### src/rtl/fix72_to_flt_pkg.sv
// Shared constants and the packed double layout used by the fixed<->float converters.
package fix72_to_flt_pkg;

  localparam int FLT_BIAS   = 1023;
  localparam int FLT_FRAC_W = 52;
  localparam int FLT_EXP_W  = 11;
  localparam int FIX_W      = 72;

  typedef struct packed {
    logic                  sign;
    logic [FLT_EXP_W-1:0]  exp;
    logic [FLT_FRAC_W-1:0] frac;
  } flt64_t;

endpackage

### src/rtl/fix72_to_flt_if.sv
// Valid/ready bundle between the fixed-point producer, the converter and the float consumer.
interface fix72_to_flt_if;
  import fix72_to_flt_pkg::*;

  logic             in_valid;
  logic             in_ready;
  logic [FIX_W-1:0] fx_in;
  logic             out_valid;
  logic             out_ready;
  logic [63:0]      flt_out;

  modport master (output in_valid, fx_in, out_ready,
                  input  in_ready, out_valid, flt_out);
  modport slave  (input  in_valid, fx_in, out_ready,
                  output in_ready, out_valid, flt_out);
endinterface

### src/rtl/fix72_to_flt_lzc72.sv
// Combinational 72-bit leading-zero counter with an all-zero flag.
module lzc72
  import fix72_to_flt_pkg::*;
(
  input  logic [FIX_W-1:0] d,
  output logic [6:0]       lzc,
  output logic             zero
);

  // Ascending scan so the highest set bit is the last one to win.
  always_comb begin
    lzc = 7'd0;
    for (int i = 0; i < FIX_W; i++)
      if (d[i]) lzc = 7'(FIX_W - 1 - i);
  end

  assign zero = ~|d;

endmodule

### src/rtl/fix72_to_flt.sv
// Signed 72-bit fixed point -> IEEE double, 3-stage valid/ready pipeline, RNE rounding.
module fix72_to_flt
  import fix72_to_flt_pkg::*;
#(
  parameter int FRAC_W = 52
) (
  input logic           clk,
  input logic           rst_n,
  fix72_to_flt_if.slave bus
);

  logic [3:1]       vld_pipe;
  logic             en;

  logic             s1_sign;
  logic [FIX_W-1:0] s1_mag;

  logic             s2_sign;
  logic             s2_zero;
  logic [FIX_W-1:0] s2_mag;
  logic [6:0]       s2_p;

  flt64_t           s3_res;

  logic [6:0]       lzc;
  logic             all_zero;

  logic [6:0]       sh_amt;
  logic [70:0]      sh;
  logic             guard, sticky, rnd;
  logic [52:0]      frac_r;
  logic [10:0]      exp_r;

  // Whole pipe moves as one; a bubble at the output lets it fill under backpressure.
  assign en            = !vld_pipe[3] || bus.out_ready;
  assign bus.in_ready  = en;
  assign bus.out_valid = vld_pipe[3];
  assign bus.flt_out   = s3_res;

  lzc72 u_lzc (.d(s1_mag), .lzc(lzc), .zero(all_zero));

  // Normalize so the leading one lands on bit 71 (dropped as the hidden bit), then round.
  always_comb begin
    sh_amt = 7'd71 - s2_p;
    sh     = 71'(s2_mag << sh_amt);
    guard  = sh[18];
    sticky = |sh[17:0];
    rnd    = guard && (sticky || sh[19]);
    frac_r = {1'b0, sh[70:19]} + {52'd0, rnd};
    exp_r  = 11'(s2_p) + 11'(FLT_BIAS - FRAC_W) + {10'd0, frac_r[52]};
  end

  // Valid shift register plus per-stage data, loaded only behind a valid token.
  always_ff @(posedge clk or negedge rst_n) begin
    if (!rst_n) begin
      vld_pipe <= '0;
      s1_sign  <= 1'b0;
      s1_mag   <= '0;
      s2_sign  <= 1'b0;
      s2_zero  <= 1'b0;
      s2_mag   <= '0;
      s2_p     <= '0;
      s3_res   <= '0;
    end else if (en) begin
      vld_pipe <= {vld_pipe[2:1], bus.in_valid};
      if (bus.in_valid) begin
        s1_sign <= bus.fx_in[FIX_W-1];
        // -2^71 negates to itself, which read unsigned is exactly 2^71.
        s1_mag  <= bus.fx_in[FIX_W-1] ? -bus.fx_in : bus.fx_in;
      end
      if (vld_pipe[1]) begin
        s2_sign <= s1_sign;
        s2_zero <= all_zero;
        s2_mag  <= s1_mag;
        s2_p    <= 7'd71 - lzc;
      end
      if (vld_pipe[2]) begin
        // Zero always packs as +0.0, never -0.0.
        if (s2_zero) s3_res <= '0;
        else         s3_res <= flt64_t'{sign: s2_sign, exp: exp_r, frac: frac_r[51:0]};
      end
    end
  end

endmodule

### src/flat_wrapper.sv
// flat-port wrapper written by rule: the top's interface ports become plain ports
module fix72_to_flt_flat import fix72_to_flt_pkg::*;
#(
  parameter int FRAC_W = 52
)
  (clk, rst_n, bus_in_valid, bus_fx_in, bus_out_ready, bus_in_ready, bus_out_valid, bus_flt_out);
  fix72_to_flt_if bus_i ();
  input logic clk;
  input logic rst_n;
  input wire logic [$bits(bus_i.in_valid)-1:0] bus_in_valid;
  input wire logic [$bits(bus_i.fx_in)-1:0] bus_fx_in;
  input wire logic [$bits(bus_i.out_ready)-1:0] bus_out_ready;
  output wire logic [$bits(bus_i.in_ready)-1:0] bus_in_ready;
  output wire logic [$bits(bus_i.out_valid)-1:0] bus_out_valid;
  output wire logic [$bits(bus_i.flt_out)-1:0] bus_flt_out;
  assign bus_i.in_valid = bus_in_valid;
  assign bus_i.fx_in = bus_fx_in;
  assign bus_i.out_ready = bus_out_ready;
  assign bus_in_ready = bus_i.in_ready;
  assign bus_out_valid = bus_i.out_valid;
  assign bus_flt_out = bus_i.flt_out;
  fix72_to_flt #(.FRAC_W(FRAC_W)) u_core (.clk(clk), .rst_n(rst_n), .bus(bus_i));
endmodule
### config.mk
export PLATFORM = ihp-sg13g2
export DESIGN_NAME = fix72_to_flt_flat
export DESIGN_NICKNAME = d
export VERILOG_FILES = /design/src/rtl/fix72_to_flt_pkg.sv /design/src/rtl/fix72_to_flt_if.sv /design/src/rtl/fix72_to_flt_lzc72.sv /design/src/rtl/fix72_to_flt.sv /design/src/flat_wrapper.sv
export SDC_FILE = /design/constraint.sdc
export NUM_CORES = 1
export LEC_CHECK = 0
export ABC_AREA = 0
export BUFFER_PORTS_ARGS = -buffer_cell sg13g2_buf_2
export CORE_MARGIN = 24
export CORE_UTILIZATION = 45
export CTS_CLUSTER_SIZE = 8
export DETAILED_ROUTE_END_ITERATION = 10
export GPL_ROUTABILITY_DRIVEN = 0
export HOLD_SLACK_MARGIN = 0.15
export PLACE_DENSITY = 0.66
export SLEW_MARGIN = 10
export SYNTH_ARGS = -nofsm -noshare
export SYNTH_HDL_FRONTEND = slang
export SYNTH_HIERARCHICAL = 1
export SYNTH_SLANG_ARGS = --single-unit
export TNS_END_PERCENT = 30
### constraint.sdc
create_clock -name clk -period 3.3 [get_ports clk]
set_input_delay 0 -clock clk [delete_from_list [all_inputs] [get_ports clk]]
set_output_delay 0 -clock clk [all_outputs]
set_load 0.005 [all_outputs]
==> results of run 1 <==
==> metal layers <==
metal,GRT usage [%],up-vias,routed length [um]
Metal3,15.9,791,34400
Metal4,1.04,37,6180
Metal2,22.3,7506,34200
Metal5,0.0556,-,263
Metal1,-,7935,-
==> worst max-delay path: stages (launching register included) <==
cell and delay [ns]:
sg13g2_dfrbpq_1 0.24, sg13g2_buf_1 0.24, sg13g2_nand3b_1 0.31, sg13g2_o21ai_1 0.19, sg13g2_and2_1 0.24, sg13g2_a22oi_1 0.14, sg13g2_a221oi_1 0.28, sg13g2_nand3_1 0.16
sg13g2_nor4_2 0.25, sg13g2_nand3_1 0.28, sg13g2_o21ai_1 0.28, sg13g2_mux2_1 0.22, sg13g2_a22oi_1 0.08
==> how the worst max path moves through the flow <==
stage	from	to	depth (start not counted)
5_1_grt	u_core/s2_p[1]	u_core/bus.flt_out[56]	14
4_1_cts	u_core/s2_p[0]	u_core/bus.flt_out[56]	13
3_3_place_gp	u_core/s2_p[1]	u_core/bus.flt_out[56]	13
3_5_place_dp	u_core/s2_p[0]	u_core/bus.flt_out[56]	13
2_1_floorplan	u_core/s2_p[1]	u_core/bus.flt_out[37]	19
6_report	u_core/s2_p[4]	u_core/bus.flt_out[56]	12
==> sequential cells by signal, summed over array words and instances, names as in the netlist <==
signal	cells
u_core/s1_sign	1
u_core/s2_mag	71
u_core/s2_sign	1
u_core/vld_pipe	3
u_core/s2_zero	1
u_core/s2_p	7
u_core/s1_mag	72
u_core/bus.flt_out	62
==> cells by family after synthesis <==
| group | Yosys count |
|---|---|
| and+or+nand+nor | 723 |
| muxes | 276 |
| DFF | 218 |
| xor gates and xnor gates | 109 |
| buffers and inverters | 309 |
| AOI/OAI and AO/OA | 393 |
==> per-stage QoR <==
| stage | worst slack (ns) | instance area, um2 |
|---|---|---|
| after floorplan | 0.938 | 32000 |
| after global placement | 0.356 | 32700 |
| after detailed placement | 0.307 | 32700 |
| after CTS | 0.296 | 36100 |
| after global routing | 0.0163 | 36100 |
| final | 0.269 | 36100 |
==> cell usage after synthesis, drive strengths merged <==
cell type  number  share of area, %
a21o           31               1.2
a21oi          59               1.7
a221oi         29               1.3
a22oi          44               1.5
and2           47               1.3
and3           16              0.63
and4            8              0.36
buf           261               7.7
dfrbpq        218                33
inv            48              0.84
mux2          194                11
mux4           82               9.8
nand2         236               5.3
nand2b         45               1.3
nand3          45               1.3
nand3b          9              0.36
nand4          18              0.61
nor2          101               2.3
nor2b          34              0.96
nor3           50               1.5
nor4           46               1.9
o21ai         230               6.5
or2            40               1.1
or3            14              0.55
or4            14              0.63
xnor2          38               1.7
xor2           71               3.2
==> final cells by class <==
class,count,area [um2],area share [%]
timing repair buffer,504,5130,14.2
multi-input combinational,1501,18600,51.5
clock buffer,34,1430,3.97
sequential,218,10700,29.6
inverter,48,270,0.748
==> power by group <==
group          total (W)  switching, W  internal [W]
registers        0.00557      0.000679       0.00489
clock network    0.00216      0.000777       0.00138
logic            0.00829       0.00443       0.00385
==> results summary, run 1 <==
The run finished with clean final reports. The area share of xor/xnor cells in the synthesized design is under 10%. The minimum clock period after layout came out at 3.03 ns.

Once layout is complete, the utilization of the core stands at 52.0%. Counting every net in the synthesized netlist gives 2,104. Entering global routing, the biggest net connects 9 pins.

The starting density of the core came out at 46.1%. After legalization and detailed placement, the total HPWL measured ~60,000 um. The via count came out at 16,269. The worst register-to-register path ends at u_core/bus.flt_out[56].

The timing-limited maximum frequency came out at between 300 and 400 MHz. After clock tree synthesis, the setup repair step added 0 buffers. The worst hold path begins at bus_fx_in[71]. The count of different cell masters after synthesis came out at 36.

In the finished design, the share of the clock period the worst path needs comes to 91.9%. The tool flagged a number of max-cap violations equal to 0. Setup repair after global routing left no endpoint under its margin.

The number of vias per cell after detailed routing is 7.06. The worst setup path is of the flip-flop to flip-flop kind. The worst setup path is captured at a flip-flop. The full die area came out at 99,100 um2. Summing the areas of all compound-gate instances in the mapped netlist gives 12.2% of the synthesized area.

Summed over all failing endpoints, the final setup total negative slack is 0 ns. The library cell used most frequently in the layout, excluding fill and tap cells, is sg13g2_nand2_1. The simple-gate portion of the synthesized area came out at 20.2%. A synthesized cell averages 15.8 um2. The worst pin sits at a relative slew slack of about four fifths. The total count of hold-check failures in the final report is 0.

STA classifies the critical path startpoint as a flip-flop. The fraction of final layout cells with drive strength greater than 1 came out at 9.41%. The proportion of synthesized area in mux cells is just over 20%. The count of fill cells added during filler insertion came out at 3,869.

The total overflow reported by the global router came out at 0. The worst hold margin is between 0.15 and 0.2 ns. The register-to-register setup slack is 0.27 ns.

The antenna diode count is 0. For this run, the number of Yosys warnings is 5. Row generation in the floorplan step produced 69 rows. The worst hold path depth came out at 5. The total core area is 69,500 um2. The worst reg-to-reg path cell count is 12.

The number of clock sinks seen by CTS came out at 218. The maximum root-to-sink buffer count is 3. The clock latency of the later-clocked register in the worst-skew pair is 0.32 ns. The number of placed instances, taps included, is about 2,100. The netlist area before placement came out at 32,000 um2.

The net total in the final layout is 2,382. The share of the Yosys chip area taken by registers is between 30 and 40%. The critical path data arrival time is 3.21 ns. The detail route stage leaves a number of antenna-violating nets equal to 0.

The number of instances in the synthesized netlist came out at 2,028. For the pin with the worst max-slew slack, the measured transition is 0.456 ns. In the layout the commonest cells are sg13g2_nand2_1, sg13g2_o21ai_1, sg13g2_dfrbpq_1, sg13g2_buf_1, sg13g2_mux2_1.

The worst ir drop on vdd came out at 13.0 mV. The worst reg2reg path startpoint is u_core/s2_p[4]. The count of final max-slew check failures is 0. Dividing the detail-routed wire length by the instance count gives between 30 and 40 um. For this design, the CTS-stage hold fixing added 125 buffers.

The maximum fanout encountered on the critical timing path is 8. The post-route non-filler standard cell count is 2,305. The clock tree synthesis step divided the H-tree into 2 levels.

The number of I/O pins came out at between 100 and 150. The total power of the final layout is 0.0160 W. TritonCTS created 33 clock buffers. The die span in x came out at 315 um. The first routing iteration left 1,349 violations. The main combinational cell family by area after synthesis is multiplexers. For this design the static power due to leakage is 2330 nW. The clock-pin slew reported for the worst setup and hold paths after clock tree synthesis came out at 0.03 ns. The well tap count is 0. The wire length reported by the detailed router is 75,100 um. The endpoint with the worst hold slack is u_core/s1_mag[50]. The worst setup skew after layout is 0.0190 ns.

Global routing used 9.65% of the available tracks. The wire length of the first global-routing pass came out at approximately 110,000 um. The number of antenna violations at the first check in global routing is 0.

The buffer type at the clock tree root is sg13g2_buf_8. Input and output buffers added on the ports amount to 141. TritonCTS built the clock tree. Setup violations remaining at the end of the flow were counted as 0. At the worst endpoint, the required time is 3.48 ns.

The remaining design rule violation count is 0. The number of gates resized after cts came out at 0. The area growth from synthesis to final layout is 12.7%.

The number of max-fanout violations in the final report came to 0. The synthesized design contains 218 register bits. The via count of the first global-routing pass is 16,476. The die is 315 um tall.

The kind of path behind the tightest hold check is input port to flip-flop. The first detailed-routing pass took 5 iterations. The power density over cell area is around 440 nW/um2.
(Power assumes the default switching activity.)
==> run 2: changes to the inputs <==
--- a/config.mk
+++ b/config.mk
@@ -7,6 +7,7 @@
 export LEC_CHECK = 0
 export ABC_AREA = 0
 export BUFFER_PORTS_ARGS = -buffer_cell sg13g2_buf_2
+export CORE_ASPECT_RATIO = 1.2
 export CORE_MARGIN = 24
 export CORE_UTILIZATION = 45
 export CTS_CLUSTER_SIZE = 8
==> results summary, run 2 (synthesis gave the netlist of run 1 again) <==
Summed over all layers, the routed wires come to 73,900 um. For this run, design rule violations remaining after detail routing come to 0. In this run the number of H-tree levels came out at 2. Setup repair after global routing could not meet its margin everywhere. The total routed wire length on the Metal2 layer is 34,500 um. In this design, the stage delay of the slowest critical-path cell is 0.39 ns.

The number of nets still failing antenna checks after routing came out at 0. The total count of hold-check failures in the final report is 0. The timing-limited maximum frequency came out at 318 MHz. In this run, CTS created clock tree buffers numbering 33. The register with the most flip-flops in the layout has 72 of them.

In this run the deepest clock path goes through 3 buffers. The routed layout has 16,262 vias. The type of the setup path with the least slack is input port to flip-flop. The flow ran to the end, and the final reports show no timing, DRC or antenna violations. The tool flagged a number of max-cap violations equal to 0. The post-route setup TNS came out at 0 ns.

The worst setup path is launched from an input port. The via count of the first global-routing pass was 16,108. The top layer reached by signal wires is Metal5. The routed length per instance is about 32 um. The number of port buffers is 141. The clock latency of the later-clocked register in the worst-skew pair is ~0.26 ns. The wire length of the first global-routing pass is 113,000 um. The routed design uses 32,100 um of Metal3 wire.

Among all stages on the critical path, the largest delay is contributed by sg13g2_dlygate4sd3_1. The all-layer global routing usage is 9.48%. The antenna diode count came out at 0. The count of fill cells added during filler insertion came out at slightly below 4,000. The power density over cell area is 443 nW/um2. The total Metal4 wirelength after detailed routing is 7220 um. Data on the critical path is required at its endpoint by 3.43 ns. The die covers 99,200 um2. The relative slew slack is 81.4%.

For the pin with the worst max-slew slack, the measured transition is between 0.4 and 0.5 ns. After routing the design area is 36,100 um2. In this run the count of I/O pins placed on the die edge is between 100 and 150.

The maximum fanout encountered on the critical timing path is 5. The number of placed instances with taps included is around 2,100. Once the floorplan was initialized, standard cells occupied 45.8% of the core. The die span in x came out at 292 um. The count of final max-slew check failures is 0.

The kind of path behind the tightest hold check is input port to flip-flop. Leaving out fill and tap cells, the most frequent cells in the layout are sg13g2_nand2_1, sg13g2_o21ai_1, sg13g2_dfrbpq_1, sg13g2_buf_1, sg13g2_mux2_1. In the final design database the tool counted 2,375 nets. The flow inserted 0 tap cells. Clock-pin slew was measured on the worst setup and hold paths at 0.02 ns.

Entering global routing, the biggest net connects 9 pins. The placed standard-cell area is about 33,000 um2. The register with the most flip-flops in the final layout is u_core/s1_mag.

After layout, the minimum clock period comes to 3.14 ns. The critical path data arrival time is 3.28 ns. The total overflow reported by the global router came out at 0. The first-pass iteration count of the detailed router came out at 5.

In this run the vertical extent of the chip is 340 um. The buffer type at the clock tree root is sg13g2_buf_16. Between clock sinks in the finished design, the worst skew comes to 0.0107 ns. The total leakage power came out at about 2400 nW.

The total power of the final layout is roughly 0.016 W. Setup violations remaining at the end of the flow were counted as 0. The final cycle utilization of the critical path came out at between 90% and 100%.

Traced cell by cell, the critical path runs through dlygate4sd3_1 > buf_2 > or4_1 > nor4_2 > nand4_1 > nor4_2 > nand3_1 > buf_4 > nor4_2 > nand3_1 > or3_1 > and2_1 > xnor2_1 > dlygate4sd3_1 > a21oi_1 > dlygate4sd3_1. The commonest non-fill, non-tap cell in the layout is sg13g2_nand2_1. The clock tree from TritonCTS is done. The clock net in this run drives a total of 218 sinks. The number of max-fanout violations in the final report is 0.

The detailed placement HPWL came out at 59,800 um. The area growth from synthesis to final layout is 12.7%. The total core area came out at 69,900 um2.

In the routed layout, each cell is associated on average with a via count of 7.08. The first routing iteration left 1,220 violations. The fraction of final layout cells with drive strength greater than 1 came out at 9.57%.

The floorplan row count is 76. The worst ir drop on vdd came out at 28.2 mV. STA classifies the critical path endpoint as a flip-flop.

The number of antenna violations at the first check in global routing was 0. The post-route non-filler standard cell count came out at approximately 2,300.
==> run 2: changes by cell type in the layout (fill, tap and decap cells not counted) <==
cell | previous run | this run
sg13g2_buf_16 | 29 | 34
sg13g2_nor2b_2 | 0 | 1
sg13g2_buf_8 | 7 | 0
sg13g2_buf_2 | 161 | 165
sg13g2_buf_1 | 214 | 212
sg13g2_nor2b_1 | 34 | 33
sg13g2_dlygate4sd3_1 | 125 | 118
==> run 2: timing repair <==
item / in CTS / in global routing
gates resized for setup: 0 / 1
endpoints found under the hold margin: 80 / 0
setup buffers: 0 / 3
endpoints found under the setup margin: 0 / 6
hold buffers: 118 / 0
==> run 2: final timing paths <==
| path | start | to | slack, ns | depth (start not counted) |
|---|---|---|---|---|
| setup / recovery | bus_fx_in[1] | u_core/s1_mag[68] | 0.16 | 16 |
| hold / removal | bus_in_valid | u_core/s1_mag[16] | 0.24 | 4 |
| setup reg to reg | u_core/s2_p[4] | u_core/bus.flt_out[31] | 0.27 | 14 |
| hold reg to reg | u_core/bus.flt_out[15] | u_core/bus.flt_out[15] | 0.28 | 2 |
| max in group asynchronous | rst_n | u_core/bus.flt_out[35] | 1.88 | 6 |
| min in group asynchronous | rst_n | u_core/s1_mag[9] | 0.36 | 2 |
==> run 2: layer usage <==
layer	vias up	track usage (%)
Metal1	7910	-
Metal3	785	14.6
Metal5	-	0
Metal4	17	1.50
Metal2	7550	22.7
==> run 2: where the power goes <==
part	switching [W]	internal, W
Combinational	0.00437	0.00381
Clock	0.000762	0.00150
Sequential	0.000663	0.00489
==> run 2: through the flow <==
stage	setup slack (ns)	hold WS, ns	util [%]
2_1_floorplan	0.938	0.0970	-
3_3_place_gp	0.315	0.228	46.6
3_5_place_dp	0.264	0.225	46.6
4_1_cts	0.0600	0.202	51.6
5_1_grt	-0.0632	0.246	51.6
6_report	0.156	0.245	51.6
==> run 2: cell type report <==
| class | instances | area, um2 | area share (%) |
|---|---|---|---|
| Multi-Input combinational cell | 1501 | 18600 | 51.6 |
| Sequential cell | 218 | 10700 | 29.6 |
| Timing Repair Buffer | 497 | 4990 | 13.8 |
| Clock buffer | 34 | 1540 | 4.27 |
| Inverter | 48 | 270 | 0.749 |
==> run 2: critical path, delay by kind of cell <==
kind | cells | cell delay (ns)
buffers and inverters | 5 | 1.34
AND/OR/NAND/NOR | 9 | 1.76
AO/OA/AOI/OAI | 1 | 0.09
XOR/XNOR | 1 | 0.08
